<file path="src/rtl/neuron_mac_0_29.sv">
// neuron_mac_0_29
// Computes one neuron output from a weight BRAM and a stream of input
// activations. The block reads one weight at a time (addresses 0..N_IN-1) and
// takes one activation per weight. It accumulates the signed products, adds the
// bias, shifts back to the operand format and saturates. An optional ReLU
// follows, and the result is held on a valid/ready output port.
//
// Ports
//   CLK, RST           clock (posedge) and synchronous active-high reset
//   START, BIAS        start a vector; BIAS is captured when START is accepted
//   BUSY               high whenever the block is not idle
//   W_ADDR, W_EN, W_WE weight BRAM address/enable (registered); write enable tied 0
//   W_DO               weight BRAM read data (the BRAM updates it on the negedge)
//   X_DATA, X_VALID    activation stream input
//   X_READY            activation stream ready (MAC state only)
//   Y_DATA, Y_VALID    neuron output, held until Y_READY
//   Y_READY            downstream accept
//   Y_OVF              result was clipped by saturation; valid with Y_VALID
//
// state   | meaning
// --------+-----------------------------------------------------------
// S_IDLE  | waiting for START
// S_FETCH | W_EN/W_ADDR high for one cycle; BRAM drives W_DO on negedge
// S_MAC   | waiting for X_VALID, then accumulate X_DATA*W_DO
// S_FINAL | add bias, rescale, saturate, ReLU; register the result
// S_DONE  | Y_VALID high until Y_READY
module neuron_mac_0_29 #(
  parameter int N_IN      = 28,
  parameter int ADDR_W    = 5,
  parameter int D_W       = 16,
  parameter int FRAC_BITS = 8,
  parameter int ACC_W     = 40,
  parameter bit RELU      = 1'b1
) (
  input  logic              CLK,
  input  logic              RST,
  input  logic              START,
  input  logic [D_W-1:0]    BIAS,
  output logic              BUSY,
  output logic [ADDR_W-1:0] W_ADDR,
  output logic              W_EN,
  output logic              W_WE,
  input  logic [D_W-1:0]    W_DO,
  input  logic [D_W-1:0]    X_DATA,
  input  logic              X_VALID,
  output logic              X_READY,
  output logic [D_W-1:0]    Y_DATA,
  output logic              Y_VALID,
  input  logic              Y_READY,
  output logic              Y_OVF
);

  typedef enum logic [2:0] {
    S_IDLE,
    S_FETCH,
    S_MAC,
    S_FINAL,
    S_DONE
  } state_t;

  localparam logic [ADDR_W-1:0]       LAST  = ADDR_W'(N_IN - 1);
  localparam logic signed [ACC_W-1:0] MAX_V = ACC_W'(2 ** (D_W - 1) - 1);
  localparam logic signed [ACC_W-1:0] MIN_V = ~MAX_V;

  state_t                   state, state_n;
  logic [ADDR_W-1:0]        idx, idx_n;
  logic signed [ACC_W-1:0]  acc;
  logic [D_W-1:0]           bias_q;
  logic                     w_en_q;
  logic [ADDR_W-1:0]        w_addr_q;
  logic [D_W-1:0]           y_data_q;
  logic                     y_ovf_q;

  logic signed [2*D_W-1:0]  prod;
  logic signed [ACC_W-1:0]  prod_ext;
  logic signed [ACC_W-1:0]  bias_ext;
  logic signed [ACC_W-1:0]  t_sum;
  logic signed [ACC_W-1:0]  r_shift;
  logic                     sat_hi, sat_lo;
  logic [D_W-1:0]           res;

  // Next-state logic. idx only advances on a MAC handshake that is not the
  // last element, so it can never exceed N_IN-1.
  always_comb begin
    state_n = state;
    idx_n   = idx;
    case (state)
      S_IDLE: begin
        if (START) begin
          state_n = S_FETCH;
          idx_n   = '0;
        end
      end
      S_FETCH: state_n = S_MAC;
      S_MAC: begin
        if (X_VALID) begin
          if (idx == LAST) begin
            state_n = S_FINAL;
          end else begin
            idx_n   = idx + ADDR_W'(1);
            state_n = S_FETCH;
          end
        end
      end
      S_FINAL: state_n = S_DONE;
      S_DONE:  if (Y_READY) state_n = S_IDLE;
      default: state_n = S_IDLE;
    endcase
  end

  // Datapath: full-width signed product, bias aligned to the product's
  // fractional point, then an arithmetic (floor) shift back to D_W format.
  always_comb begin
    prod     = $signed(X_DATA) * $signed(W_DO);
    prod_ext = {{(ACC_W - 2*D_W){prod[2*D_W-1]}}, prod};
    bias_ext = {{(ACC_W - D_W){bias_q[D_W-1]}}, bias_q} <<< FRAC_BITS;
    t_sum    = acc + bias_ext;
    r_shift  = t_sum >>> FRAC_BITS;
    sat_hi   = (r_shift > MAX_V);
    sat_lo   = (r_shift < MIN_V);
    if (sat_hi) begin
      res = MAX_V[D_W-1:0];
    end else if (sat_lo) begin
      res = MIN_V[D_W-1:0];
    end else begin
      res = r_shift[D_W-1:0];
    end
    // ReLU acts on the value after clipping and leaves the overflow flag alone.
    if (RELU && r_shift[ACC_W-1]) begin
      res = '0;
    end
  end

  always_ff @(posedge CLK) begin
    if (RST) begin
      state    <= S_IDLE;
      idx      <= '0;
      acc      <= '0;
      bias_q   <= '0;
      w_en_q   <= 1'b0;
      w_addr_q <= '0;
      y_data_q <= '0;
      y_ovf_q  <= 1'b0;
    end else begin
      state <= state_n;
      idx   <= idx_n;
      // Address/enable are registered from next-state, so they are high
      // exactly while the state register holds S_FETCH.
      w_en_q <= (state_n == S_FETCH);
      if (state_n == S_FETCH) begin
        w_addr_q <= idx_n;
      end
      if (state == S_IDLE && START) begin
        acc    <= '0;
        bias_q <= BIAS;
      end
      if (state == S_MAC && X_VALID) begin
        acc <= acc + prod_ext;
      end
      if (state == S_FINAL) begin
        y_data_q <= res;
        y_ovf_q  <= sat_hi | sat_lo;
      end
      if (state == S_DONE && Y_READY) begin
        y_ovf_q <= 1'b0;
      end
    end
  end

  assign BUSY    = (state != S_IDLE);
  assign X_READY = (state == S_MAC);
  assign Y_VALID = (state == S_DONE);
  assign W_EN    = w_en_q;
  assign W_ADDR  = w_addr_q;
  assign W_WE    = 1'b0;
  assign Y_DATA  = y_data_q;
  assign Y_OVF   = y_ovf_q;

endmodule

</file>
<file path="config.mk">
export PLATFORM = asap7
export DESIGN_NAME = neuron_mac_0_29
export DESIGN_NICKNAME = d
export VERILOG_FILES = /design/src/rtl/neuron_mac_0_29.sv
export SDC_FILE = /design/constraint.sdc
export NUM_CORES = 1
export LEC_CHECK = 0
export ABC_AREA = 1
export BUFFER_PORTS_ARGS = -buffer_cell BUFx2_ASAP7_75t_R
export CORE_MARGIN = 1
export CORE_UTILIZATION = 46
export CORNER = BC
export DETAILED_ROUTE_END_ITERATION = 12
export PLACE_DENSITY = 0.73
export SLEW_MARGIN = 25
export SYNTH_ARGS = -nofsm -noshare
export SYNTH_HDL_FRONTEND = slang
export SYNTH_SLANG_ARGS = --single-unit
export TNS_END_PERCENT = 30
</file>
<file path="constraint.sdc">
# times in ps, capacitances in fF
create_clock -name CLK -period 1060 [get_ports CLK]
set_clock_uncertainty 15 [all_clocks]
set_input_delay 159 -clock CLK [delete_from_list [all_inputs] [get_ports CLK]]
set_output_delay 159 -clock CLK [all_outputs]
set_load 2 [all_outputs]
</file>
# After elaboration in Yosys (flattened, before gate mapping)
# Cells that the tools add are included.
# word_totals
elab_cells	42
output_inout_bits	27
regBits	87
input_bits	53
# op_classes
bitwise_logic	1
order_cmp	2
n_mul	1
eq_ne	6
n_reduce_logical	7
addsub	3
n_mux	14
# op_table
operator	count
$mux W40	2
$mux W16	3
$add A40 B24 Y40	1
$add A40 B32 Y40	1
$gt A32 B16 Y1 const B	1
$lt A32 B16 Y1 const B	1
$mul A16 B16 Y32	1
$mux W5	3
$pmux W3 S5	1
$pmux W5 S2	1
$mux W3	3
$eq A3 B1 Y1 const B	2
$eq A3 B2 Y1 const B	2
$add A5 B1 Y5 const B	1
$eq A5 B5 Y1 const B	1
$eq A3 B3 Y1 const B	1
$logic_and A1 B1 Y1	3
$logic_not A3 Y1	1
$reduce_bool A3 Y1	1
$mux W2	1
$reduce_bool A2 Y1	1
$reduce_or A2 Y1	1
$or A1 B1 Y1	1

# Depth between registers and ports, before layout
# Gate-level depths: netlist of run 1.
# depth
word_depth	5
mapped_depth	27
depth_no_buf	25

# Worst setup path after synthesis of run 1
# Ideal clock, no wire load.
# synth_path
path_type	input -> register
from	input port X_DATA[15]
to	register acc[39]
t_required_ps	1031.1
path_stages	24
t_arrival_ps	806.3
n_path_buf	2
setup_time_ps	13.9
slack_ps	224.7
cell_sequence	BUFx2 BUFx2 NAND2x1 XNOR2x2 AND2x2 AO21x1 INVx1 FAx1 FAx1 FAx1 FAx1 INVx1 FAx1 XOR2x2 AO21x1 AO21x1 AO21x1 NAND3x1 NAND2x1 AOI21x1 INVx1 NAND2x1 NAND2x1 AOI21x1
# synth_via
elab_chain_cells	3
# synth_lines
element	line_no	source
start, declared	44	input logic [D_W-1:0] X_DATA,
$mul A16 B16 Y32	114	prod = $signed(X_DATA) * $signed(W_DO);
$add A40 B32 Y40	158	acc <= acc + prod_ext;
$mux W40	157	if (state == S_MAC && X_VALID) begin
end signal, assigned	158	
end, declared	67	logic signed [ACC_W-1:0] acc;
# Every way passes these cells.
# A chain may end at the register's enable or synchronous reset.

# Worst setup path after layout of run 1
# layout_path
from	input port W_DO[2]
to	register acc[39]
# layout_via
elab_chain_cells	3
# layout_lines
element	line_no	source
start, declared	43	input logic [D_W-1:0] W_DO,
$mul A16 B16 Y32	114	
$add A40 B32 Y40	158	
$mux W40	157	
# Every way passes these cells.

==> results of run 1 <==
[sequential cells by signal, summed over array words and instances (netlist names)]
name and flops:
bias_q 16, W_EN 1, Y_DATA 15, acc 40, W_ADDR 5, state 3, idx 5, Y_OVF 1
[metal layers]
metal	global-route usage, %	wire length, um
M2	22.8	1880
M3	17.9	2360
M4	1.30	451
M5	1.40	90
M6	0	0
M7	0	0
[cells in the final DEF, fill, tap and decap left out, types with 3 or more instances in the layout]
cell / n
AO21x1_ASAP7_75t_R: 112
OR4x1_ASAP7_75t_R: 3
OR2x2_ASAP7_75t_R: 9
NAND2x1_ASAP7_75t_R: 178
OA21x2_ASAP7_75t_R: 51
OA211x2_ASAP7_75t_R: 6
BUFx8_ASAP7_75t_R: 9
MAJx2_ASAP7_75t_R: 8
FAx1_ASAP7_75t_R: 301
AOI21x1_ASAP7_75t_R: 123
OAI22x1_ASAP7_75t_R: 6
DFFHQNx1_ASAP7_75t_R: 86
INVx1_ASAP7_75t_R: 622
XOR2x2_ASAP7_75t_R: 176
OAI21x1_ASAP7_75t_R: 70
AND3x1_ASAP7_75t_R: 46
NAND3x1_ASAP7_75t_R: 19
NOR2x1_ASAP7_75t_R: 141
AO32x1_ASAP7_75t_R: 10
BUFx2_ASAP7_75t_R: 77
BUFx10_ASAP7_75t_R: 5
AND2x2_ASAP7_75t_R: 299
OR3x1_ASAP7_75t_R: 4
AOI22x1_ASAP7_75t_R: 4
NOR3x1_ASAP7_75t_R: 3
AOI221x1_ASAP7_75t_R: 3
NAND2x2_ASAP7_75t_R: 4
XNOR2x2_ASAP7_75t_R: 29
[logic make-up after synthesis]
family	count (synthesis)
buffers and inverters	707
and+or+nand+nor	711
adders and majority gates	309
other	1
AOI/OAI and AO/OA	388
DFF	86
xor gates and xnor gates	208
[per-stage QoR]
step           utilization (%)  cells
2_1_floorplan                -   2411
3_3_place_gp              47.5   2580
3_5_place_dp              47.6   2582
4_1_cts                   48.1   2598
5_1_grt                   48.3   2602
6_report                  48.3   2602
[path summary, 6_finish.rpt]
path             start   endpoint  slack [ps]  cells after the start
max            W_DO[2]    acc[39]         177                     21
min          W_ADDR[1]  W_ADDR[1]          22                      1
max reg2reg    acc[15]    acc[37]         522                     19
min reg2reg  W_ADDR[1]  W_ADDR[1]          22                      1
[final cells by class]
class	count	area, sq um
repair buffers	85	6.95
well taps	174	5.07
inverters	623	27.3
fillers	2880	289
tie cells	2	0.0875
multi-input cells	1616	202
clock buffers	11	2.13
clock inverters	5	0.758
flip-flops and latches	86	25.1
[critical path: stages]
cell,delay (ps)
BUFx2_ASAP7_75t_R,37
XOR2x2_ASAP7_75t_R,39
AND2x2_ASAP7_75t_R,17
NOR2x1_ASAP7_75t_R,28
AO21x1_ASAP7_75t_R,59
FAx1_ASAP7_75t_R,173
FAx1_ASAP7_75t_R,90
FAx1_ASAP7_75t_R,46
INVx1_ASAP7_75t_R,16
FAx1_ASAP7_75t_R,51
XOR2x2_ASAP7_75t_R,32
AND2x2_ASAP7_75t_R,20
AO21x1_ASAP7_75t_R,17
AO21x1_ASAP7_75t_R,22
NAND3x1_ASAP7_75t_R,16
NAND2x1_ASAP7_75t_R,9
AOI21x1_ASAP7_75t_R,13
INVx1_ASAP7_75t_R,9
NAND2x1_ASAP7_75t_R,9
NAND2x1_ASAP7_75t_R,8
AOI21x1_ASAP7_75t_R,10
==> impl_metrics.prom, run 1 <==
# TYPE chip_impl_metric gauge
chip_impl_metric{name="worst_ep_arrival_time",unit="ps"} 896
chip_impl_metric{name="fin_area",unit="sq um"} 269
chip_impl_metric{name="drt_first_pass_iters",unit=""} 4
chip_impl_metric{name="globalRoute.totalOverflow",unit=""} 0
chip_impl_metric{name="post-cts-setup-buffer-count",unit=""} 0
chip_impl_metric{name="final_antenna_net_count",unit=""} 0
chip_impl_metric{name="synth_cells",unit=""} 2410
chip_impl_info{name="yosys-top-cells-count",value="INVx1_ASAP7_75t_R (622), FAx1_ASAP7_75t_R (301), AND2x2_ASAP7_75t_R (299)"} 1
chip_impl_info{name="hold_path_class",value="reg -> reg"} 1
chip_impl_metric{name="drc",unit=""} 0
chip_impl_metric{name="setup_violations",unit=""} 0
chip_impl_metric{name="diodes",unit=""} 0
chip_impl_info{name="timing.setup.critical_path_class",value="in -> reg"} 1
chip_impl_metric{name="synth_async_sr_flop_share",unit="%"} 0
chip_impl_metric{name="cts-resized-gates",unit=""} 0
chip_impl_metric{name="dieArea",unit="sq um"} 666
chip_impl_metric{name="worst-endpoint-required",unit="ps"} 1073
chip_impl_metric{name="timing.final.hold_violations",unit=""} 0
chip_impl_metric{name="start_util",unit="%"} 46.7
chip_impl_metric{name="layout-drive-gt1-share",unit="%"} 28.3
chip_impl_metric{name="slew_headroom",unit="%"} 31.6
chip_impl_metric{name="worst_skew_pair.late_latency",unit="ps"} 43
chip_impl_metric{name="cts.path.max_buffers",unit=""} 2
chip_impl_info{name="most_instantiated_flip_flop_cell_in_the_synthesis_netlist",value="DFFHQNx1_ASAP7_75t_R"} 1
chip_impl_info{name="post_synth_top_area_cell",value="FAx1_ASAP7_75t_R"} 1
chip_impl_info{name="run_status",value="completed"} 1
chip_impl_info{name="tritoncts",value="built"} 1
chip_impl_metric{name="overall_die_width",unit="um"} 25.8
chip_impl_metric{name="timing.final.max_slew_violations",unit=""} 0
chip_impl_metric{name="yosysWarnings",unit=""} 1
chip_impl_metric{name="max_slew.worst_pin.slew",unit="ps"} 219
chip_impl_metric{name="holdWs",unit="ps"} 22.3
chip_impl_metric{name="ioPinCount",unit=""} 80
chip_impl_metric{name="placedInstanceArea",unit="sq um"} 266
chip_impl_metric{name="synth-adder-area-share",unit="%"} 24.0
chip_impl_metric{name="std_cell_rows",unit=""} 87
chip_impl_metric{name="setup-tns-final",unit="ps"} 0
chip_impl_metric{name="avgViaCountPerCell",unit=""} 6.63
chip_impl_metric{name="placer_congestion",unit=""} 0.576
chip_impl_metric{name="sum_of_routed_wire_length_over_all_layers",unit="um"} 4780
chip_impl_metric{name="final.setup.worst_slack",unit="ps"} 177
chip_impl_metric{name="netlist.area_leader.share",unit="%"} 23.6
chip_impl_metric{name="ys_seq_elements",unit=""} 86
chip_impl_metric{name="dp_hpwl",unit="um"} 4340
chip_impl_metric{name="synth_xor_area_share",unit="%"} 12.8
chip_impl_metric{name="tritoncts.num_buffers",unit=""} 9
chip_impl_metric{name="average_instance_area_after_synthesis",unit="sq um"} 0.108
chip_impl_metric{name="synth_sequential_area_ratio",unit="%"} 9.61
chip_impl_info{name="critical_path.startpoint_type",value="input port"} 1
chip_impl_metric{name="flow.area_growth_from_synthesis",unit="%"} 3.28
chip_impl_metric{name="clock_edge_transition_at_the_registers_on_the_reported_setup_and_hold_paths",unit="ps"} 16
chip_impl_metric{name="first_global_vias",unit=""} 16814
chip_impl_info{name="synth_comb_area_leader",value="simple AND/OR/NAND/NOR gates"} 1
chip_impl_metric{name="grt_pass1_wl",unit="um"} 8060
chip_impl_metric{name="mappedNetlistArea",unit="sq um"} 261
chip_impl_metric{name="final.period_utilization",unit="%"} 83.3
chip_impl_metric{name="ctsHoldBuffers",unit=""} 0
chip_impl_metric{name="drt_iter0_markers",unit=""} 371
chip_impl_info{name="synth.top_cells.by_area",value="FAx1_ASAP7_75t_R (24%), XOR2x2_ASAP7_75t_R (11%), INVx1_ASAP7_75t_R (10%)"} 1
chip_impl_info{name="synth_most_common_cell",value="INVx1_ASAP7_75t_R"} 1
chip_impl_metric{name="detailroute.via_count",unit=""} 17243
chip_impl_info{name="grt_setup_unrepaired",value="false"} 1
chip_impl_metric{name="synth_simple_gate_area_share",unit="%"} 24.6
chip_impl_metric{name="fin_crit",unit="ps"} 883
chip_impl_metric{name="clock_tree.htree_level_count",unit=""} 3
chip_impl_metric{name="clock_sink_count",unit=""} 86
chip_impl_metric{name="maxCapViolCount",unit=""} 0
chip_impl_metric{name="gr-usage-all-layers",unit="%"} 8.94
chip_impl_info{name="cts_root_buffer",value="BUFx8_ASAP7_75t_R"} 1
chip_impl_metric{name="grt_max_degree",unit=""} 43
chip_impl_metric{name="detail_route.wl_per_cell",unit="um"} 1.84
chip_impl_metric{name="port_buffers",unit=""} 77
chip_impl_metric{name="synth.distinct_cells",unit=""} 38
chip_impl_metric{name="dp_worst_setup_slack",unit="ps"} 139
chip_impl_metric{name="die_y",unit="um"} 25.8
chip_impl_metric{name="design.core.area",unit="sq um"} 558
chip_impl_metric{name="path_max_fanout",unit=""} 19
chip_impl_metric{name="clock.fmax",unit="MHz"} 1130
chip_impl_metric{name="final_net_count",unit=""} 2777
chip_impl_metric{name="synth-compound-area-share",unit="%"} 16.1
chip_impl_info{name="endpoint_kind",value="flop"} 1
Power of run 1 is not shown: default switching activity piles up to over one toggle a cycle in this logic, so the estimate is an artifact.
==> run 2, diff against run 1 <==
--- a/config.mk
+++ b/config.mk
@@ -5,13 +5,13 @@
 export SDC_FILE = /design/constraint.sdc
 export NUM_CORES = 1
 export LEC_CHECK = 0
-export ABC_AREA = 1
+export ABC_AREA = 0
 export BUFFER_PORTS_ARGS = -buffer_cell BUFx2_ASAP7_75t_R
 export CORE_MARGIN = 1
 export CORE_UTILIZATION = 46
 export CORNER = BC
 export DETAILED_ROUTE_END_ITERATION = 12
-export PLACE_DENSITY = 0.73
+export PLACE_DENSITY = 0.75
 export SLEW_MARGIN = 25
 export SYNTH_ARGS = -nofsm -noshare
 export SYNTH_HDL_FRONTEND = slang
==> constraint.sdc (replaced) <==
# times in ps, capacitances in fF
create_clock -name CLK -period 799 [get_ports CLK]
set_clock_uncertainty 15 [all_clocks]
set_input_delay 119.85 -clock CLK [delete_from_list [all_inputs] [get_ports CLK]]
set_output_delay 119.85 -clock CLK [all_outputs]
set_load 2 [all_outputs]
==> run 2 against run 1 <==
  * Clock-buffer cell count is 1 higher
  * Die area decreased by 2.4%
  * Final area decreased by 3.1%
  * Critical endpoint unchanged
==> impl_metrics.prom, run 2 <==
# TYPE chip_impl_metric gauge
chip_impl_metric{name="cts.path.max_buffers",unit=""} 2
chip_impl_metric{name="timing.final.max_slew_violations",unit=""} 0
chip_impl_info{name="synth.top_cells.by_area",value="FAx1_ASAP7_75t_R (24%), DFFHQNx1_ASAP7_75t_R (9.9%), INVx1_ASAP7_75t_R (9.6%)"} 1
chip_impl_metric{name="maxCapViolCount",unit=""} 0
chip_impl_metric{name="grt_max_degree",unit=""} 38
chip_impl_metric{name="avgViaCountPerCell",unit=""} 7.18
chip_impl_metric{name="drt_first_pass_iters",unit=""} 4
chip_impl_metric{name="port_buffers",unit=""} 77
chip_impl_metric{name="synth.distinct_cells",unit=""} 42
chip_impl_metric{name="final.period_utilization",unit="%"} 93.0
chip_impl_metric{name="final.setup.worst_slack",unit="ps"} 56.2
chip_impl_metric{name="ys_seq_elements",unit=""} 86
chip_impl_metric{name="post-cts-setup-buffer-count",unit=""} 0
chip_impl_info{name="most_common_library_cell_in_the_layout_ignoring_fill_and_taps",value="INVx1_ASAP7_75t_R"} 1
chip_impl_metric{name="worst_ep_arrival_time",unit="ps"} 754
chip_impl_metric{name="clock.fmax",unit="MHz"} 1350
chip_impl_metric{name="final_antenna_net_count",unit=""} 0
chip_impl_metric{name="clock_tree.htree_level_count",unit=""} 3
chip_impl_info{name="synth_most_common_cell",value="INVx1_ASAP7_75t_R"} 1
chip_impl_metric{name="drc",unit=""} 0
chip_impl_metric{name="drt_iter0_markers",unit=""} 532
chip_impl_metric{name="layout-drive-gt1-share",unit="%"} 36.6
chip_impl_metric{name="worst-endpoint-required",unit="ps"} 811
chip_impl_metric{name="die_y",unit="um"} 25.5
chip_impl_metric{name="clock_edge_transition_at_the_registers_on_the_reported_setup_and_hold_paths",unit="ps"} 15
chip_impl_metric{name="clock_sink_count",unit=""} 86
chip_impl_metric{name="largest_register_ff_count",unit=""} 40
chip_impl_info{name="most_instantiated_flip_flop_cell_in_the_synthesis_netlist",value="DFFHQNx1_ASAP7_75t_R"} 1
chip_impl_metric{name="first_global_vias",unit=""} 16758
chip_impl_info{name="run_status",value="completed"} 1
chip_impl_metric{name="worst_skew_pair.late_latency",unit="ps"} 43
chip_impl_info{name="critPathCapture",value="acc[39]"} 1
chip_impl_metric{name="slew_headroom",unit="%"} 26.6
chip_impl_info{name="critical_path.startpoint_type",value="input port"} 1
chip_impl_metric{name="fin_crit",unit="ps"} 743
chip_impl_info{name="cts_root_buffer",value="BUFx8_ASAP7_75t_R"} 1
chip_impl_metric{name="std_cell_rows",unit=""} 86
chip_impl_metric{name="sum_of_routed_wire_length_over_all_layers",unit="um"} 5110
chip_impl_metric{name="filler_cell_count",unit=""} 2593
chip_impl_metric{name="overall_die_width",unit="um"} 25.5
chip_impl_metric{name="setup-tns-final",unit="ps"} 0
chip_impl_metric{name="flow.area_growth_from_synthesis",unit="%"} 2.78
chip_impl_info{name="hold_path_class",value="reg -> reg"} 1
chip_impl_metric{name="cts-resized-gates",unit=""} 0
chip_impl_info{name="yosys-top-cells-count",value="INVx1_ASAP7_75t_R (556), FAx1_ASAP7_75t_R (301), AND2x2_ASAP7_75t_R (254)"} 1
chip_impl_metric{name="gr-usage-all-layers",unit="%"} 9.77
chip_impl_info{name="final_cell_mix",value="INVx1_ASAP7_75t_R (556), FAx1_ASAP7_75t_R (301), AND2x2_ASAP7_75t_R (253), NAND2x1_ASAP7_75t_R (132), XNOR2x2_ASAP7_75t_R (124)"} 1
chip_impl_metric{name="mappedNetlistArea",unit="sq um"} 254
chip_impl_metric{name="max_slew.worst_pin.slew",unit="ps"} 235
chip_impl_metric{name="ctsHoldBuffers",unit=""} 0
chip_impl_metric{name="dp_hpwl",unit="um"} 4430
chip_impl_info{name="startpoint_of_the_worst_register_to_register_path",value="acc[6]"} 1
chip_impl_info{name="endpoint_kind",value="flop"} 1
chip_impl_metric{name="tritoncts.num_buffers",unit=""} 9
chip_impl_metric{name="placer_congestion",unit=""} 0.623
chip_impl_metric{name="ff2ff_path_depth",unit=""} 19
chip_impl_metric{name="final_net_count",unit=""} 2612
chip_impl_metric{name="dieArea",unit="sq um"} 650
chip_impl_metric{name="timing.final.hold_violations",unit=""} 0
chip_impl_metric{name="holdWs",unit="ps"} 21.8
chip_impl_info{name="worstReg2RegEnd",value="acc[39]"} 1
chip_impl_metric{name="synth_sequential_area_ratio",unit="%"} 9.87
chip_impl_info{name="tritoncts",value="built"} 1
chip_impl_info{name="max_flop_register",value="acc"} 1
chip_impl_metric{name="globalRoute.totalOverflow",unit=""} 0
chip_impl_metric{name="synth_cells",unit=""} 2262
chip_impl_metric{name="ioPinCount",unit=""} 80
chip_impl_metric{name="netlist.area_leader.share",unit="%"} 24.2
chip_impl_metric{name="synth_async_sr_flop_share",unit="%"} 0
chip_impl_metric{name="diodes",unit=""} 0
chip_impl_info{name="timing.setup.critical_path_class",value="in -> reg"} 1
chip_impl_metric{name="path_max_fanout",unit=""} 17
chip_impl_info{name="worstSetupStartpoint",value="W_DO[3]"} 1
chip_impl_metric{name="grt_pass1_wl",unit="um"} 8330
chip_impl_metric{name="detail_route.wl_per_cell",unit="um"} 2.10
chip_impl_metric{name="design.core.area",unit="sq um"} 544
chip_impl_metric{name="start_util",unit="%"} 46.7
chip_impl_info{name="post_synth_top_area_cell",value="FAx1_ASAP7_75t_R"} 1
chip_impl_metric{name="rrSetupSlack",unit="ps"} 210
chip_impl_info{name="grt_setup_unrepaired",value="false"} 1
chip_impl_metric{name="average_instance_area_after_synthesis",unit="sq um"} 0.112
chip_impl_metric{name="setup_violations",unit=""} 0
chip_impl_metric{name="dp_worst_setup_slack",unit="ps"} -19.7
chip_impl_metric{name="detailroute.via_count",unit=""} 17482
chip_impl_metric{name="yosysWarnings",unit=""} 1
## run 2: changes by cell type in the layout (fill, tap and decap cells not counted), moves of 33 or more
cell,change
AND2x2_ASAP7_75t_R,-46
AO21x1_ASAP7_75t_R,-60
OA211x2_ASAP7_75t_R,+34
NOR2x1_ASAP7_75t_R,-71
INVx1_ASAP7_75t_R,-66
XOR2x2_ASAP7_75t_R,-78
OAI21x1_ASAP7_75t_R,-50
MAJx2_ASAP7_75t_R,+43
NAND2x1_ASAP7_75t_R,-46
OR3x1_ASAP7_75t_R,+33
XNOR2x2_ASAP7_75t_R,+95
AOI21x1_ASAP7_75t_R,-107
OR2x2_ASAP7_75t_R,+45
## run 2: how the worst min path moves through the flow
stage,startpoint,endpoint,slack [ps],cells past startpoint
CTS,W_ADDR[0],W_ADDR[0],22,1
global placement,W_ADDR[0],W_ADDR[0],22,1
global route,W_ADDR[0],W_ADDR[0],23,1
floorplan,W_ADDR[0],W_ADDR[0],20,1
finish,W_ADDR[0],W_ADDR[0],22,1
detailed placement,W_ADDR[0],W_ADDR[0],22,1
## run 2: critical path: stages
cell                 delay, ps
BUFx2_ASAP7_75t_R           15
BUFx3_ASAP7_75t_R           27
NAND2x1_ASAP7_75t_R         23
FAx1_ASAP7_75t_R            93
XOR2x2_ASAP7_75t_R          44
AND2x2_ASAP7_75t_R          19
FAx1_ASAP7_75t_R            52
INVx1_ASAP7_75t_R           19
AND4x1_ASAP7_75t_R          26
OR2x2_ASAP7_75t_R           18
FAx1_ASAP7_75t_R            83
MAJx2_ASAP7_75t_R           40
MAJx2_ASAP7_75t_R           24
OA31x2_ASAP7_75t_R          24
OR5x1_ASAP7_75t_R           35
NAND3x1_ASAP7_75t_R         18
AND2x2_ASAP7_75t_R          18
AO21x1_ASAP7_75t_R          15
XNOR2x2_ASAP7_75t_R         26
OAI22x1_ASAP7_75t_R         10
## run 2: cell type report
type	instances	area [sq um]	share of cell area (%)
sequential	86	25.1	9.61
clock buffer	12	2.68	1.03
inverter	556	24.3	9.31
tap	172	5.02	1.92
timing repair buffer	98	7.57	2.90
multi-input combinational	1505	196	75.1
tie	2	0.0875	0.0335
clock inverter	3	0.335	0.128
## run 2: metal layers
| layer | global-route usage, % | wire length [um] | part of all wire, % | vias to the layer above |
|---|---|---|---|---|
| M1 | - | - | - | 6172 |
| M2 | 23.9 | 1800 | 35 | 10110 |
| M3 | 20.6 | 2620 | 51 | 1123 |
| M4 | 1.49 | 604 | 12 | 77 |
| M5 | 1.25 | 94 | 1.8 | 0 |
| M6 | 0 | 0 | 0 | 0 |
| M7 | 0 | 0 | 0 | - |
## run 2: metrics by stage
step	utilization (%)	cell area (sq um)	instances
finish	48.0	261	2434
global route	48.0	261	2434
floorplan	-	254	2263
detailed placement	47.4	258	2417
global placement	47.4	258	2417
CTS	47.9	261	2432
## run 2: logic make-up (layout without fill, tap and decap cells)
family	after synthesis	count (layout)	share of synthesized area [%]
xor+xnor	223	223	14.1
simple gates	650	650	23.0
flops	86	86	9.87
compound gates	280	280	13.2
fa+ha+maj	352	352	26.8
other cells	1	2	0.0172
buf+inv	670	669	13.0
Power of run 2 is left out for the same reason.
